==> config.mk <==
export PLATFORM = ihp-sg13g2
export DESIGN_NAME = ex_mem_stage_flat
export DESIGN_NICKNAME = d
export VERILOG_FILES = /design/src/rtl/ex_mem_stage_if.sv /design/src/rtl/ex_mem_stage.sv /design/src/flat_wrapper.sv
export SDC_FILE = /design/constraint.sdc
export NUM_CORES = 1
export LEC_CHECK = 0
export BUFFER_PORTS_ARGS = -buffer_cell sg13g2_buf_2
export CELL_PAD_IN_SITES_DETAIL_PLACEMENT = 0
export CELL_PAD_IN_SITES_GLOBAL_PLACEMENT = 1
export CORE_ASPECT_RATIO = 0.9
export CORE_MARGIN = 17
export CORE_UTILIZATION = 47
export CTS_CLUSTER_SIZE = 6
export DETAILED_ROUTE_END_ITERATION = 6
export PLACE_DENSITY = 0.95
export SLEW_MARGIN = 20
export SYNTH_ARGS = -nofsm -noshare
export SYNTH_HDL_FRONTEND = slang
export SYNTH_SLANG_ARGS = --single-unit
==> constraint.sdc <==
create_clock -name clk -period 1.54 [get_ports clk]
set_input_delay 0.077 -clock clk [delete_from_list [all_inputs] [get_ports clk]]
set_output_delay 0.077 -clock clk [all_outputs]
set_load 0.02 [all_outputs]
==> src/rtl/ex_mem_stage_if.sv <==
// Execute-to-memory bus bundle: entry-in handshake, head-out handshake and forwarding port.
// Latency: none, this is wiring only.
// Backpressure: in_ready flows upstream, out_ready flows from the memory stage.
interface ex_mem_stage_if #(
    parameter int DATA_W     = 32,
    parameter int REG_ADDR_W = 5
);
    logic                  in_valid;
    logic                  in_ready;
    logic [DATA_W-1:0]     in_result;
    logic                  in_zero;
    logic [REG_ADDR_W-1:0] in_rd;
    logic                  in_reg_write;
    logic                  in_mem_read;
    logic                  in_mem_write;
    logic [DATA_W-1:0]     in_store_data;

    logic                  out_valid;
    logic                  out_ready;
    logic [DATA_W-1:0]     out_result;
    logic                  out_zero;
    logic [REG_ADDR_W-1:0] out_rd;
    logic                  out_reg_write;
    logic                  out_mem_read;
    logic                  out_mem_write;
    logic [DATA_W-1:0]     out_store_data;

    logic                  fwd_valid;
    logic [REG_ADDR_W-1:0] fwd_rd;
    logic [DATA_W-1:0]     fwd_data;

    // Environment side: produces entries, consumes the head and the forwarding port.
    modport master (
        output in_valid, in_result, in_zero, in_rd, in_reg_write,
               in_mem_read, in_mem_write, in_store_data, out_ready,
        input  in_ready, out_valid, out_result, out_zero, out_rd,
               out_reg_write, out_mem_read, out_mem_write, out_store_data,
               fwd_valid, fwd_rd, fwd_data
    );

    // Stage side.
    modport slave (
        input  in_valid, in_result, in_zero, in_rd, in_reg_write,
               in_mem_read, in_mem_write, in_store_data, out_ready,
        output in_ready, out_valid, out_result, out_zero, out_rd,
               out_reg_write, out_mem_read, out_mem_write, out_store_data,
               fwd_valid, fwd_rd, fwd_data
    );
endinterface

==> src/rtl/ex_mem_stage.sv <==
// EX/MEM pipeline stage: 2-entry skid buffer (main + skid) with forwarding from the head entry.
// Latency: 1 cycle accept-to-out_valid when empty; 1 entry/cycle sustained with out_ready high.
// Backpressure: registered in_ready drops only when both entries are full; optional EX_MEM_STATS_EN adds stall/flush counters.
module ex_mem_stage #(
    parameter int DATA_W     = 32,
    parameter int REG_ADDR_W = 5
) (
    input  logic clk,
    input  logic rst,
    input  logic flush,
    ex_mem_stage_if.slave bus
`ifdef EX_MEM_STATS_EN
    ,
    output logic [31:0] stall_count,
    output logic [15:0] flush_count
`endif
);

    typedef struct packed {
        logic [DATA_W-1:0]     result;
        logic                  zero;
        logic [REG_ADDR_W-1:0] rd;
        logic                  reg_write;
        logic                  mem_read;
        logic                  mem_write;
        logic [DATA_W-1:0]     store_data;
    } entry_t;

    typedef enum logic [1:0] {
        EMPTY = 2'd0,
        ONE   = 2'd1,
        TWO   = 2'd2
    } state_t;

    state_t state_q, state_d;
    entry_t main_q, main_d;
    entry_t skid_q, skid_d;
    logic   in_ready_q;
    entry_t in_entry;
    logic   out_valid;
    logic   accept;
    logic   pop;

    assign out_valid = (state_q != EMPTY);
    assign accept    = bus.in_valid & in_ready_q;
    assign pop       = out_valid & bus.out_ready;

    // Pack the incoming bus fields into one entry.
    always_comb begin
        in_entry            = '0;
        in_entry.result     = bus.in_result;
        in_entry.zero       = bus.in_zero;
        in_entry.rd         = bus.in_rd;
        in_entry.reg_write  = bus.in_reg_write;
        in_entry.mem_read   = bus.in_mem_read;
        in_entry.mem_write  = bus.in_mem_write;
        in_entry.store_data = bus.in_store_data;
    end

    // Occupancy and storage next-state; flush wins over any accept or pop.
    always_comb begin
        state_d = state_q;
        main_d  = main_q;
        skid_d  = skid_q;
        if (flush) begin
            state_d = EMPTY;
        end else begin
            case (state_q)
                EMPTY: begin
                    if (accept) begin
                        state_d = ONE;
                        main_d  = in_entry;
                    end
                end
                ONE: begin
                    if (accept && pop) begin
                        main_d = in_entry;
                    end else if (accept) begin
                        state_d = TWO;
                        skid_d  = in_entry;
                    end else if (pop) begin
                        state_d = EMPTY;
                    end
                end
                TWO: begin
                    if (pop) begin
                        state_d = ONE;
                        main_d  = skid_q;
                    end
                end
                default: state_d = EMPTY;
            endcase
        end
    end

    // State registers; in_ready is registered from the next occupancy so it never sees out_ready combinationally.
    always_ff @(posedge clk) begin
        if (rst) begin
            state_q    <= EMPTY;
            main_q     <= '0;
            skid_q     <= '0;
            in_ready_q <= 1'b1;
        end else begin
            state_q    <= state_d;
            main_q     <= main_d;
            skid_q     <= skid_d;
            in_ready_q <= (state_d != TWO);
        end
    end

    assign bus.in_ready       = in_ready_q;
    assign bus.out_valid      = out_valid;
    assign bus.out_result     = main_q.result;
    assign bus.out_zero       = main_q.zero;
    assign bus.out_rd         = main_q.rd;
    assign bus.out_reg_write  = main_q.reg_write;
    assign bus.out_mem_read   = main_q.mem_read;
    assign bus.out_mem_write  = main_q.mem_write;
    assign bus.out_store_data = main_q.store_data;

    // Loads and r0 never forward; loads are resolved by the upstream load-use stall.
    assign bus.fwd_valid = out_valid & main_q.reg_write & ~main_q.mem_read & (main_q.rd != '0);
    assign bus.fwd_rd    = main_q.rd;
    assign bus.fwd_data  = main_q.result;

`ifdef EX_MEM_STATS_EN
    logic [31:0] stall_cnt_q;
    logic [15:0] flush_cnt_q;

    // Saturating counters for head stalls and flushes that discard live entries.
    always_ff @(posedge clk) begin
        if (rst) begin
            stall_cnt_q <= '0;
            flush_cnt_q <= '0;
        end else begin
            if (out_valid && !bus.out_ready && (stall_cnt_q != '1)) begin
                stall_cnt_q <= stall_cnt_q + 32'd1;
            end
            if (flush && (state_q != EMPTY) && (flush_cnt_q != '1)) begin
                flush_cnt_q <= flush_cnt_q + 16'd1;
            end
        end
    end

    assign stall_count = stall_cnt_q;
    assign flush_count = flush_cnt_q;
`endif

endmodule

==> src/flat_wrapper.sv <==
// flat-port wrapper written by rule: the top's interface ports become plain ports
module ex_mem_stage_flat 
#(
    parameter int DATA_W     = 32,
    parameter int REG_ADDR_W = 5
)
  (clk, rst, flush, bus_in_valid, bus_in_result, bus_in_zero, bus_in_rd, bus_in_reg_write, bus_in_mem_read, bus_in_mem_write, bus_in_store_data, bus_out_ready, bus_in_ready, bus_out_valid, bus_out_result, bus_out_zero, bus_out_rd, bus_out_reg_write, bus_out_mem_read, bus_out_mem_write, bus_out_store_data, bus_fwd_valid, bus_fwd_rd, bus_fwd_data);
  ex_mem_stage_if #(.DATA_W(DATA_W), .REG_ADDR_W(REG_ADDR_W)) bus_i ();
  input  logic clk;
  input  logic rst;
  input  logic flush;
  input wire logic [$bits(bus_i.in_valid)-1:0] bus_in_valid;
  input wire logic [$bits(bus_i.in_result)-1:0] bus_in_result;
  input wire logic [$bits(bus_i.in_zero)-1:0] bus_in_zero;
  input wire logic [$bits(bus_i.in_rd)-1:0] bus_in_rd;
  input wire logic [$bits(bus_i.in_reg_write)-1:0] bus_in_reg_write;
  input wire logic [$bits(bus_i.in_mem_read)-1:0] bus_in_mem_read;
  input wire logic [$bits(bus_i.in_mem_write)-1:0] bus_in_mem_write;
  input wire logic [$bits(bus_i.in_store_data)-1:0] bus_in_store_data;
  input wire logic [$bits(bus_i.out_ready)-1:0] bus_out_ready;
  output wire logic [$bits(bus_i.in_ready)-1:0] bus_in_ready;
  output wire logic [$bits(bus_i.out_valid)-1:0] bus_out_valid;
  output wire logic [$bits(bus_i.out_result)-1:0] bus_out_result;
  output wire logic [$bits(bus_i.out_zero)-1:0] bus_out_zero;
  output wire logic [$bits(bus_i.out_rd)-1:0] bus_out_rd;
  output wire logic [$bits(bus_i.out_reg_write)-1:0] bus_out_reg_write;
  output wire logic [$bits(bus_i.out_mem_read)-1:0] bus_out_mem_read;
  output wire logic [$bits(bus_i.out_mem_write)-1:0] bus_out_mem_write;
  output wire logic [$bits(bus_i.out_store_data)-1:0] bus_out_store_data;
  output wire logic [$bits(bus_i.fwd_valid)-1:0] bus_fwd_valid;
  output wire logic [$bits(bus_i.fwd_rd)-1:0] bus_fwd_rd;
  output wire logic [$bits(bus_i.fwd_data)-1:0] bus_fwd_data;
  assign bus_i.in_valid = bus_in_valid;
  assign bus_i.in_result = bus_in_result;
  assign bus_i.in_zero = bus_in_zero;
  assign bus_i.in_rd = bus_in_rd;
  assign bus_i.in_reg_write = bus_in_reg_write;
  assign bus_i.in_mem_read = bus_in_mem_read;
  assign bus_i.in_mem_write = bus_in_mem_write;
  assign bus_i.in_store_data = bus_in_store_data;
  assign bus_i.out_ready = bus_out_ready;
  assign bus_in_ready = bus_i.in_ready;
  assign bus_out_valid = bus_i.out_valid;
  assign bus_out_result = bus_i.out_result;
  assign bus_out_zero = bus_i.out_zero;
  assign bus_out_rd = bus_i.out_rd;
  assign bus_out_reg_write = bus_i.out_reg_write;
  assign bus_out_mem_read = bus_i.out_mem_read;
  assign bus_out_mem_write = bus_i.out_mem_write;
  assign bus_out_store_data = bus_i.out_store_data;
  assign bus_fwd_valid = bus_i.fwd_valid;
  assign bus_fwd_rd = bus_i.fwd_rd;
  assign bus_fwd_data = bus_i.fwd_data;
  ex_mem_stage #(.DATA_W(DATA_W), .REG_ADDR_W(REG_ADDR_W)) u_core (.clk(clk), .rst(rst), .flush(flush), .bus(bus_i));
endmodule
Word-level counts from Yosys, hierarchy flattened
Cells that the tools add are included.

Flip-flop bits (word level): 149. Output and inout bits: 113. Word-level logic and storage cells: 48.

Equality and inequality tests: 6. Muxes and demuxes: 11. Bitwise operators: 8. Reduce and logical (&&, ||, !) cells: 7.

Operators by type and width (number): 73-bit 2-to-1 mux (3); 73-bit one-hot mux with 3 select lines (1); 2-bit 2-to-1 mux (6); 2-bit by 1-bit != test with 1-bit output, second input constant (3); 2-bit one-hot mux with 3 select lines (1); 1-bit AND (5); 5-bit AND reduction (1); 5-bit nonzero test (1); 4-bit AND reduction (1); 1-bit NOT (3); 3-bit nonzero test (1); 2-bit by 1-bit == test with 1-bit output, second input constant (1); 2-bit == test, second input constant (1); 2-bit logical NOT (1); 2-bit != test, second input constant (1); 2-bit nonzero test (1); 1-bit logical AND (1).

Depth between registers and ports, before layout
Gate-level depths: netlist of the first run.

Word-level depth: 8. Mapped depth: 7. Gate-level depth less buffers: 4.

Worst setup path after synthesis of the first run
No wires, ideal clock.

Kind: flip-flop to flip-flop. Start: reg u_core.in_ready_q (netlist: u_core.bus.in_ready). End: reg u_core.main_q (netlist bit u_core.bus.fwd_data[0]). Setup time: 0.138 ns. Arrival: 0.910 ns. Data required time: 1.402 ns. Setup slack: 0.492 ns. Stages on the path, launching flop included: 8. Buffers on the path: 3. Clock period less this slack: 1.048 ns. Path through: dfrbpq_1 nand3b_1 buf_4 nor2_1 o21ai_1 buf_8 buf_8 a221oi_1.

Longest elaborated chain between the ends: 4. Elaborated cells between the ends (all ways): 5.

Ends and longest elaborated chain: start: declaration (line ex_mem_stage.sv:38) `logic in_ready_q;`; start signal: assignment (line ex_mem_stage.sv:107) `in_ready_q <= (state_d != TWO);`; 1-bit AND * (line ex_mem_stage.sv:45) `assign accept = bus.in_valid & in_ready_q;`; 1-bit logical AND (line ex_mem_stage.sv:76) `if (accept && pop) begin`; 2-bit by 1-bit != test with 1-bit output (no line); 5-bit AND reduction (no line) *; end signal: assignment (line ex_mem_stage.sv:105) `main_q <= main_d;`; end: declaration (line ex_mem_stage.sv:36) `entry_t main_q, main_d;`.

Mark *: on every way between the ends. The rest lies on a longest branch, timed or not. A chain may end at the register's enable or synchronous reset.

Worst setup path after layout of the first run
Start: reg u_core.state_q[1]. End: reg u_core.skid_q[0] in the netlist's numbering.

Longest elaborated chain between the ends: 5. Elaborated cells between the ends (all ways): 6.

Ends and longest elaborated chain: start: declaration (line ex_mem_stage.sv:35) `state_t state_q, state_d;`; start signal: assignment (line ex_mem_stage.sv:104) `state_q <= state_d;`; 2-bit nonzero test (line ex_mem_stage.sv:44) `assign out_valid = (state_q != EMPTY);`; 1-bit AND (line ex_mem_stage.sv:46) `assign pop = out_valid & bus.out_ready;`; 1-bit logical AND (line ex_mem_stage.sv:76); 1-bit NOT (no line); 4-bit AND reduction (no line) *; end signal: assignment (line ex_mem_stage.sv:106) `skid_q <= skid_d;`; end: declaration (line ex_mem_stage.sv:37) `entry_t skid_q, skid_d;`.

Marked as above.

==> flow_metrics.py, run 1 <==
metrics = {
    "drt": {
        "drt_drc_violations_left": 0,
        "drt-wirelength-per-cell_um": 23.6,
        "antenna_left": 0,
        "dr_pass1_iterations": 4,
        "wl_metal4_um": 567,
        "via_per_inst": 5.25,
        "drt-metal2-wl_um": 17400,
        "metal3_wirelength_um": 11900,
        "route.final.wire_length_um": 29900,
        "initialDrtViolationCount": 339,
        "dr_total_vias": 6647,
    },
    "yosys": {
        "dominantRegCellSynth": "dfrbpq_1",
        "fraction_of_the_yosys_area_taken_by_sequential_cells_pct": 53.4,
        "number_of_standard_cells_after_synthesis": 790,
        "yosys.area_share.simple_pct": 12.8,
        "ys_warn_count": 1,
        "synth.top_cells.by_area": "dfrbpq_1 (53%), mux2_1 (9.8%), nand2_1 (7.9%)",
        "synth.cells.most_frequent": "dfrbpq_1 (149), nand2_1 (149), inv_1 (78)",
        "synthDominantAreaCellType": "dfrbpq_1",
        "synthesis.area_per_instance_um2": 17.3,
        "ys_ff_latch": 149,
        "xor_xnor_cell_area_share_of_the_yosys_netlist_pct": 0,
        "yosysTopAreaCellShare_pct": 53.4,
        "synth-compound-area-share_pct": 12.8,
        "synth_area_mm2": 0.0137,
        "synth.mux.area_fraction_pct": 9.96,
        "synth_comb_area_leader": "compound AO/OA/AOI/OAI gates",
        "synth.lib_cells_used.distinct": 24,
    },
    "placement": {
        "finalWeightedCongestion": 0.528,
        "dp.final_hpwl_um": 22400,
        "place_area_mm2": 0.0162,
        "io_buffers": 190,
    },
    "sta": {
        "fanout_violations": 1,
        "fin_skew_ns": 0.00391,
        "hold_viol_final": 0,
        "timing.final.crit_period_ns": 1.38,
        "rsz0062_at_grt": "no",
        "final_critical_path_share_of_the_clock_period_pct": 89.8,
        "worst_slew_pin_slew_ns": 0.334,
        "finalHoldWorstSlack_ns": 0.109,
        "max_clock_freq_mhz": 723,
        "setup_viol": 0,
        "maxSlewHeadroom_pct": 86.7,
        "fin_tns_setup_ns": 0,
        "timing.final.max_slew_violations": 0,
    },
    "worst_setup_path": {
        "worst-endpoint-arrival_ns": 1.62,
        "critical_path_peak_fanout": 8,
        "worstSetupPathType": "reg2reg",
        "cp.buffers_inverters": 2,
        "setup.worst_path.end_class": "register",
        "crit_cells": 6,
        "worst_path_dominant_cell_family": "simple AND/OR/NAND/NOR gates",
        "worst_r2r_path_depth": 6,
        "critical-path-max-stage-delay_ns": 0.25,
        "cpMostUsedCell": "buf_1",
        "crit_slowest_cell": "buf_1",
        "data_required_time_of_the_critical_path_ns": 1.78,
        "regToRegSetupSlack_ns": 0.16,
        "worstPathCellList": "nand3b_1, nor4_2, buf_1, buf_1, nand2_1, a21oi_1",
        "setup.worst_path.start_class": "register",
    },
    "floorplan": {
        "num_io_pins": 191,
        "die_width_um": 214,
        "well_taps": 0,
        "rows": 42,
        "chipHeight_um": 196,
        "initial_utilization_pct": 48.0,
        "core_mm2": 0.0285,
        "design.die.area_mm2": 0.0419,
    },
    "clocking": {
        "cts_root_buf": "buf_8",
        "post-cts-setup-buffers": 0,
        "cts.htree.levels": 5,
        "clkSinkCount": 149,
        "tritoncts.num_buffers": 49,
        "clk_pin_slew_worst_paths_ns": 0.03,
        "clock_path_buffers": 3,
        "cts_tree": "done",
        "worst_skew_pair.late_latency_ns": 0.37,
    },
    "global_routing": {
        "grt_max_degree": 17,
        "wire_length_of_the_first_global_routing_pass_um": 46900,
        "antenna_violations_before_repair": 0,
        "globalRouteOverflowTotal": 0,
        "first_global_vias": 6967,
        "track_usage_pct": 9.50,
    },
    "power_and_ir_drop": {
        "total_power_uw": 11000,
        "p_leak_uw": 0.728,
        "power_per_cell_area_mw_per_mm2": 576,
        "irDropWorstVdd_uv": 13900,
    },
    "finish": {
        "utilization_pct": 66.7,
        "layout-drive-gt1-share_pct": 20.5,
        "synthToLayoutAreaGrowth_pct": 39.1,
        "layout.cell_area.non_filler_mm2": 0.0190,
        "antennaDiodeCount": 0,
        "fin_nets": 1334,
    },
    "run": {
        "cap_violations": 0,
    },
    "run_status": {
        "run_status": "finished, violations left",
        "violations": "fanout limit",
    },
    "min_path": {
        "whs_path_depth": 4,
        "worstHoldPathType": "in2reg",
    },
}
## through the flow
| stage | setup WS [ns] | std cells |
|---|---|---|
| floorplan | 0.492 | 938 |
| global placement | 0.216 | 1130 |
| detailed placement | 0.174 | 1130 |
| CTS | 0.168 | 1265 |
| global route | 0.000903 | 1265 |
| finish | 0.158 | 1265 |
## cell usage in the layout, fill, tap and decap left out, types with 2 or more instances in the layout
cell type      instances
dfrbpq_1             149
nand3b_1               2
tiehi                149
mux2_1                74
buf_8                 34
a221oi_1              73
nor3_1                 2
dlygate4sd3_1         75
buf_2                201
nand2_1              149
a21oi_1               74
buf_4                  4
inv_1                 89
nor2_1                74
buf_16                16
buf_1                 90
## routing by layer
metal   part of all wire (%)  vias up  global-route usage, %
Metal1                     -     3541                      -
Metal2                    58     2998                   24.8
Metal3                    40      108                   14.1
Metal4                   1.9        0                  0.124
Metal5                     0        -                      0
## report_power, final
group	switching, uW	internal [uW]	total (uW)
logic	524	433	958
clock network	1380	3100	4470
registers	71.6	5450	5520
total	1970	8980	11000
## layout make-up
cell class / count / area (um^2)
sequential: 149 / 7300
timing repair buffer: 371 / 3780
clock buffer: 49 / 1500
multi-input combinational: 458 / 4870
clock inverter: 11 / 59.9
inverter: 78 / 425
fill: 1372 / 9480
tie: 149 / 1080
## sequential cells by signal, indices dropped and copies added, names as in the netlist
signal,flops
u_core.state_q,2
u_core.bus.out_store_data,32
u_core.skid_q,73
u_core.bus.fwd_rd,5
u_core.bus.in_ready,1
u_core.bus.out_reg_write,1
u_core.bus.out_zero,1
u_core.bus.out_mem_write,1
u_core.bus.fwd_data,32
u_core.bus.out_mem_read,1
## cell families after synthesis
| kind of cell | after synthesis |
|---|---|
| buf+inv | 182 |
| other cells | 1 |
| flops | 149 |
| mux | 75 |
| simple gates | 234 |
| compound gates | 149 |
## tightest hold or removal path, cell delays in order
cell	delay (ns)
buf_2	0.09
buf_1	0.13
nor2_1	0.08
a221oi_1	0.06
## path summary, 6_finish.rpt
kind,start,endpoint
setup reg to reg,u_core.state_q[1]$_SDFF_PP0_,u_core.skid_q[0]$_SDFFE_PP0P_
hold reg to reg,u_core.skid_q[43]$_SDFFE_PP0P_,u_core.skid_q[43]$_SDFFE_PP0P_
hold / removal,flush,u_core.bus.fwd_rd[0]$_SDFFE_PP0P_
setup / recovery,u_core.state_q[1]$_SDFF_PP0_,u_core.skid_q[0]$_SDFFE_PP0P_
## repair_timing
| action | in CTS | in global routing |
|---|---|---|
| hold endpoints to repair | 75 | 0 |
| hold buffers | 75 | 0 |
| endpoints found under the setup margin | 0 | 2 |
| gates resized for setup | 0 | 0 |
Power figures use the tool's default switching activity.
==> run 2, diff against run 1 <==
Settings changed: CORE_UTILIZATION 47 to 43, PLACE_DENSITY 0.95 to 0.88.
Clock period 1.54 ns to 1.53 ns, I/O delays scaled along.
==> run 2 against run 1 <==
  * The run still ends with fanout limit unresolved
  * First-iteration DRC count fell by 16%
  * Die area rose by 7.7%
  * Power rose by 0.34%
  * Register-to-register slack got worse by 0.02 ns
  * Hold slack got worse by 0.084 ns
  * Flip-flop and latch count did not move
  * Highest routed layer unchanged
==> flow_metrics.py, run 2 (synthesis gave the netlist of run 1 again) <==
metrics = {
    "sta": {
        "setup_viol": 0,
        "max_clock_freq_mhz": 718,
        "fanout_violations": 1,
        "hold_viol_final": 0,
        "rsz0062_at_grt": "no",
        "final_critical_path_share_of_the_clock_period_pct": 91.0,
        "worst_slew_pin_slew_ns": 0.247,
        "fin_skew_ns": 0.00882,
        "timing.final.max_slew_violations": 0,
        "timing.final.crit_period_ns": 1.39,
        "fin_tns_setup_ns": 0,
        "maxSlewHeadroom_pct": 90.1,
    },
    "power_and_ir_drop": {
        "irDropWorstVdd_uv": 13100,
        "p_leak_uw": 0.897,
        "power_per_cell_area_mw_per_mm2": 577,
    },
    "floorplan": {
        "initial_utilization_pct": 43.8,
        "well_taps": 0,
        "num_io_pins": 191,
        "chipHeight_um": 203,
        "design.die.area_mm2": 0.0451,
        "rows": 44,
        "die_width_um": 222,
        "core_mm2": 0.0312,
    },
    "worst_setup_path": {
        "critical_path_peak_fanout": 7,
        "worst_r2r_path_depth": 7,
        "r2r-end": "u_core.skid_q[49]$_SDFFE_PP0P_",
        "setup.worst_path.start_class": "register",
        "worstSetupPathType": "reg2reg",
        "data_required_time_of_the_critical_path_ns": 1.76,
        "regToRegSetupSlack_ns": 0.14,
        "regToRegStartpoint": "u_core.state_q[1]$_SDFF_PP0_",
        "crit_slowest_cell": "buf_1",
        "worst-endpoint-arrival_ns": 1.62,
        "setup.worst_path.end_class": "register",
        "critical-path-max-stage-delay_ns": 0.23,
        "worstPathCellList": "nand3b_1, buf_1, nor4_2, buf_1, buf_1, nand2_1, a21oi_1",
        "cpMostUsedCell": "buf_1",
    },
    "drt": {
        "via_per_inst": 5.20,
        "dr_total_vias": 6585,
        "route.final.wire_length_um": 29700,
        "drt-wirelength-per-cell_um": 23.4,
        "drt_drc_violations_left": 0,
        "dr_pass1_iterations": 4,
        "initialDrtViolationCount": 285,
        "antenna_left": 0,
    },
    "finish": {
        "number_of_flip_flops_under_the_largest_register_name": 73,
        "commonest_cells_after_routing_fill_and_taps_aside": "buf_2 (199), nand2_1 (149), dfrbpq_1 (149), tiehi (149), buf_1 (91)",
        "fin_nets": 1335,
        "layout-drive-gt1-share_pct": 20.5,
        "area.sequential_mm2": 0.00730,
        "synthToLayoutAreaGrowth_pct": 39.3,
        "antennaDiodeCount": 0,
        "multi_input_comb_area_mm2": 0.00487,
        "layout.cell_area.non_filler_mm2": 0.0191,
        "top_register": "u_core.skid_q",
        "mostFrequentLayoutCell": "buf_2",
        "n_fill_cell": 1600,
    },
    "clocking": {
        "cts.htree.levels": 5,
        "worst_skew_pair.late_latency_ns": 0.37,
        "clk_pin_slew_worst_paths_ns": 0.02,
        "cts_tree": "done",
        "cts-resized-gates": 0,
        "clock_path_buffers": 3,
        "clkSinkCount": 149,
        "cts_root_buf": "buf_8",
        "tritoncts.num_buffers": 49,
    },
    "global_routing": {
        "first_global_vias": 7033,
        "antenna_violations_before_repair": 0,
        "track_usage_pct": 8.80,
        "globalRouteOverflowTotal": 0,
        "grt_max_degree": 17,
        "wire_length_of_the_first_global_routing_pass_um": 46600,
    },
    "placement": {
        "place_area_mm2": 0.0163,
        "io_buffers": 190,
        "finalWeightedCongestion": 0.519,
        "dp.final_hpwl_um": 22500,
    },
    "run": {
        "cap_violations": 0,
    },
    "min_path": {
        "whs_path_depth": 3,
        "min_delay_worst_endpoint": "u_core.state_q[0]$_SDFF_PP0_",
        "worstHoldStart": "flush",
        "worstHoldPathType": "in2reg",
    },
    "run_status": {
        "violations": "fanout limit",
        "run_status": "finished, violations left",
    },
}
-- run 2: metal layers --
metal	wire length, um	up-vias	global-route usage, %
Metal2	16900	2954	22.5
Metal3	12100	89	13.4
Metal5	0	-	0
Metal1	-	3542	-
Metal4	690	0	0.162
-- run 2: what timing repair did --
action | in CTS | in global routing
setup buffers | 0 | 2
hold buffers | 75 | 0
hold endpoints to repair | 77 | 0
setup endpoints to repair | 0 | 24
-- run 2: worst max-delay path by stage --
stage | end | slack (ns) | start | cells past startpoint
2_1_floorplan | u_core.bus.fwd_data[0]$_SDFFE_PP0P_ | 0.48 | u_core.bus.in_ready$_SDFF_PP1_ | 7
5_1_grt | u_core.bus.out_store_data[2]$_SDFFE_PP0P_ | 0.01 | u_core.state_q[1]$_SDFF_PP0_ | 6
6_report | u_core.skid_q[49]$_SDFFE_PP0P_ | 0.14 | u_core.state_q[1]$_SDFF_PP0_ | 7
3_3_place_gp | u_core.bus.out_store_data[1]$_SDFFE_PP0P_ | 0.18 | u_core.state_q[1]$_SDFF_PP0_ | 6
3_5_place_dp | u_core.bus.out_store_data[2]$_SDFFE_PP0P_ | 0.09 | u_core.state_q[1]$_SDFF_PP0_ | 6
4_1_cts | u_core.bus.out_store_data[2]$_SDFFE_PP0P_ | 0.08 | u_core.state_q[1]$_SDFF_PP0_ | 6
-- run 2: stage by stage --
step / power [uW] / setup WS, ns / utilization, % / cells / hold slack (ns)
6_report: 11000 / 0.138 / 61.0 / 1266 / 0.0251
5_1_grt: 11300 / 0.0104 / 61.0 / 1266 / 0.0414
4_1_cts: 11000 / 0.0801 / 61.0 / 1264 / 0.0372
3_5_place_dp: 6430 / 0.0853 / 52.1 / 1129 / 0.260
3_3_place_gp: 6420 / 0.181 / 52.1 / 1129 / 0.254
2_1_floorplan: 6110 / 0.482 / - / 938 / 0.182
-- run 2: layout make-up --
class	count	share of cell area, %
clock buffers	49	7.89
clock inverters	11	0.314
inverters	78	2.23
multi-input cells	458	25.5
flip-flops and latches	149	38.3
tie cells	149	5.67
repair buffers	372	20.0
-- run 2: worst max-delay path, delay by kind of cell, from the launching register on --
| kind | cells | cell delay, ns |
|---|---|---|
| AO/OA/AOI/OAI | 1 | 0.08 |
| buffers and inverters | 3 | 0.54 |
| flip-flops | 1 | 0.19 |
| AND/OR/NAND/NOR | 3 | 0.46 |
-- run 2: power by group --
part / internal (uW) / switching, uW
Sequential: 5480 / 71.2
Combinational: 436 / 520
Clock: 3120 / 1360
Total: 9040 / 1950
==> run 3, diff against run 2 <==
Settings changed: ABC_AREA from default to 1, CORE_UTILIZATION 43 to 44, PLACE_DENSITY 0.88 to 0.89.
==> run 3 against run 2 <==
  * Highest routed layer unchanged
  * The flow still finishes with violations (fanout limit)
  * Via count increased by 15%
  * Flip-flop and latch count did not move
  * Area after synthesis is 20% higher
  * Sequential power barely moved
  * Hold slack improved by 0.025 ns
==> flow_metrics.py, run 3 <==
metrics = {
    "clocking": {
        "clock_path_buffers": 3,
        "clk_pin_slew_worst_paths_ns": 0.03,
        "cts.htree.levels": 5,
        "post-cts-setup-buffers": 0,
        "tritoncts.num_buffers": 49,
        "clkSinkCount": 149,
        "cts_root_buf": "buf_8",
        "worst_skew_pair.late_latency_ns": 0.37,
        "cts_tree": "done",
    },
    "yosys": {
        "synth.mux.area_fraction_pct": 0,
        "synth.top_cells.by_area": "dfrbpq_1 (45%), nor2b_1 (11%), nand2_2 (9.5%)",
        "fraction_of_the_yosys_area_taken_by_sequential_cells_pct": 44.7,
        "dominant_cell_by_count_in_the_synthesized_netlist": "nor2b_1",
        "yosys.area_share.simple_pct": 38.0,
        "synth_comb_area_leader": "simple AND/OR/NAND/NOR gates",
        "ys_ff_latch": 149,
        "synth_area_mm2": 0.0163,
        "synthDominantAreaCellType": "dfrbpq_1",
        "synth.cells.most_frequent": "nor2b_1 (199), dfrbpq_1 (149), nor2_1 (148)",
        "synth-compound-area-share_pct": 4.12,
        "dominantRegCellSynth": "dfrbpq_1",
        "number_of_standard_cells_after_synthesis": 1098,
        "yosysTopAreaCellShare_pct": 44.7,
        "synth.lib_cells_used.distinct": 23,
        "ys_warn_count": 1,
        "synthesis.area_per_instance_um2": 14.9,
        "xor_xnor_cell_area_share_of_the_yosys_netlist_pct": 0,
    },
    "worst_setup_path": {
        "data_required_time_of_the_critical_path_ns": 1.78,
        "crit_cells": 7,
        "worst_path_dominant_cell_family": "buffers and inverters",
        "setup.worst_path.start_class": "register",
        "worst-endpoint-arrival_ns": 1.62,
        "cpMostUsedCell": "buf_2",
        "worstSetupPathType": "reg2reg",
        "worstPathCellList": "nand3_1, nand2_2, buf_2, buf_2, a22oi_1, nor2b_1, dlygate4sd3_1",
        "crit_slowest_cell": "dlygate4sd3_1",
        "critical_path_peak_fanout": 7,
        "critical-path-max-stage-delay_ns": 0.36,
        "setup.worst_path.end_class": "register",
        "cp.buffers_inverters": 3,
        "worst_r2r_path_depth": 7,
    },
    "global_routing": {
        "first_global_vias": 8218,
        "track_usage_pct": 8.80,
        "grt_max_degree": 17,
        "antenna_violations_before_repair": 0,
        "globalRouteOverflowTotal": 0,
        "wire_length_of_the_first_global_routing_pass_um": 54300,
    },
    "finish": {
        "antennaDiodeCount": 0,
        "layout-drive-gt1-share_pct": 27.3,
        "utilization_pct": 58.8,
        "mostFrequentLayoutCell": "buf_2",
        "number_of_flip_flops_under_the_largest_register_name": 73,
        "commonest_cells_after_routing_fill_and_taps_aside": "buf_2 (205), nor2b_1 (199), dfrbpq_1 (149), tiehi (149), nor2_1 (148)",
        "fin_nets": 1639,
        "layout.cell_area.non_filler_mm2": 0.0211,
        "top_register": "u_core.skid_q",
        "synthToLayoutAreaGrowth_pct": 29.3,
    },
    "power_and_ir_drop": {
        "pwr-share-seq_pct": 49.5,
        "combinationalPowerShare_pct": 10.1,
        "switching_share_pct": 18.6,
        "power_report.internal_total_uw": 9100,
        "total_power_uw": 11200,
        "power_per_cell_area_mw_per_mm2": 528,
        "p_sw_uw": 2070,
        "power_frac_clock_pct": 40.4,
        "p_leak_uw": 1.06,
        "irDropWorstVdd_uv": 14000,
    },
    "sta": {
        "hold_viol_final": 0,
        "fin_skew_ns": 0.00524,
        "timing.final.crit_period_ns": 1.37,
        "fin_tns_setup_ns": 0,
        "final_critical_path_share_of_the_clock_period_pct": 89.8,
        "maxSlewHeadroom_pct": 88.7,
        "setup_viol": 0,
        "fanout_violations": 1,
        "fin_ws_ns": 0.156,
        "worst_slew_pin_slew_ns": 0.283,
        "timing.final.max_slew_violations": 0,
        "rsz0062_at_grt": "no",
        "max_clock_freq_mhz": 728,
    },
    "floorplan": {
        "initial_utilization_pct": 45.4,
        "design.die.area_mm2": 0.0514,
        "rows": 47,
        "die_width_um": 237,
        "well_taps": 0,
        "core_mm2": 0.0360,
        "chipHeight_um": 217,
        "num_io_pins": 191,
    },
    "placement": {
        "place_area_mm2": 0.0184,
        "dp.final_hpwl_um": 26300,
        "io_buffers": 190,
        "place_worst_setup_slack_ns": 0.176,
        "finalWeightedCongestion": 0.550,
    },
    "run_status": {
        "run_status": "finished, violations left",
        "violations": "fanout limit",
    },
    "min_path": {
        "whs_path_depth": 3,
        "worstHoldPathType": "in2reg",
    },
    "drt": {
        "route.final.wire_length_um": 34300,
        "dr_total_vias": 7596,
        "initialDrtViolationCount": 283,
        "dr_pass1_iterations": 4,
        "drt-wirelength-per-cell_um": 21.9,
        "antenna_left": 0,
        "via_per_inst": 4.84,
        "drt_drc_violations_left": 0,
    },
    "run": {
        "cap_violations": 0,
    },
}
-- run 3: final timing paths --
| kind | from | to | slack (ns) |
|---|---|---|---|
| setup / recovery | u_core.state_q[1]$_SDFF_PP0_ | u_core.state_q[0]$_SDFF_PP0_ | 0.16 |
| hold / removal | rst | u_core.skid_q[47]$_SDFFE_PP0P_ | 0.05 |
| setup reg to reg | u_core.state_q[1]$_SDFF_PP0_ | u_core.state_q[0]$_SDFF_PP0_ | 0.16 |
| hold reg to reg | u_core.skid_q[28]$_SDFFE_PP0P_ | u_core.skid_q[28]$_SDFFE_PP0P_ | 0.28 |
-- run 3: cell type report --
cell class	count	area [um^2]
fill	1996	14800
sequential	149	7300
multi-input combinational	751	6890
timing repair buffer	382	3860
clock buffer	49	1500
tie	149	1080
inverter	79	446
clock inverter	11	59.9
-- run 3: kinds of logic (layout without fill, tap and decap cells) --
| kind of cell | count (synthesis) | after routing |
|---|---|---|
| simple gates | 677 | 677 |
| buf+inv | 197 | 521 |
| flops | 149 | 149 |
| compound gates | 74 | 74 |
| other cells | 1 | 149 |
-- run 3: worst reg2reg max path, stage by stage (launching register included) --
cell,delay [ns]
dfrbpq_1,0.26
nand3_1,0.13
nand2_2,0.08
buf_2,0.14
buf_2,0.15
a22oi_1,0.08
nor2b_1,0.06
dlygate4sd3_1,0.36
-- run 3: stage by stage --
stage,hold WS (ns),cells
3_3_place_gp,0.270,1435
5_1_grt,0.0447,1570
6_report,0.0504,1570
3_5_place_dp,0.275,1435
4_1_cts,0.0293,1570
2_1_floorplan,0.194,1246
-- run 3: routing by layer --
layer | vias to the layer above | GRT usage, % | wire, um
Metal5 | - | 0 | 0
Metal4 | 0 | 0 | 201
Metal3 | 48 | 14.1 | 15000
Metal2 | 3256 | 21.7 | 19200
Metal1 | 4292 | - | -
-- run 3: power by group through the flow --
stage / clock network (uW) / logic [uW] / registers (uW)
finish: 4510 / 1130 / 5530
global route: 4750 / 1240 / 5540
CTS: 4570 / 1130 / 5530
detailed placement: 0 / 1010 / 5570
global placement: 0 / 999 / 5570
floorplan: 0 / 658 / 5630
-- run 3: what timing repair did --
action,CTS,global route
setup endpoints to repair,0,1
hold buffers,75,0
endpoints found under the hold margin,74,0
resized for setup,0,2
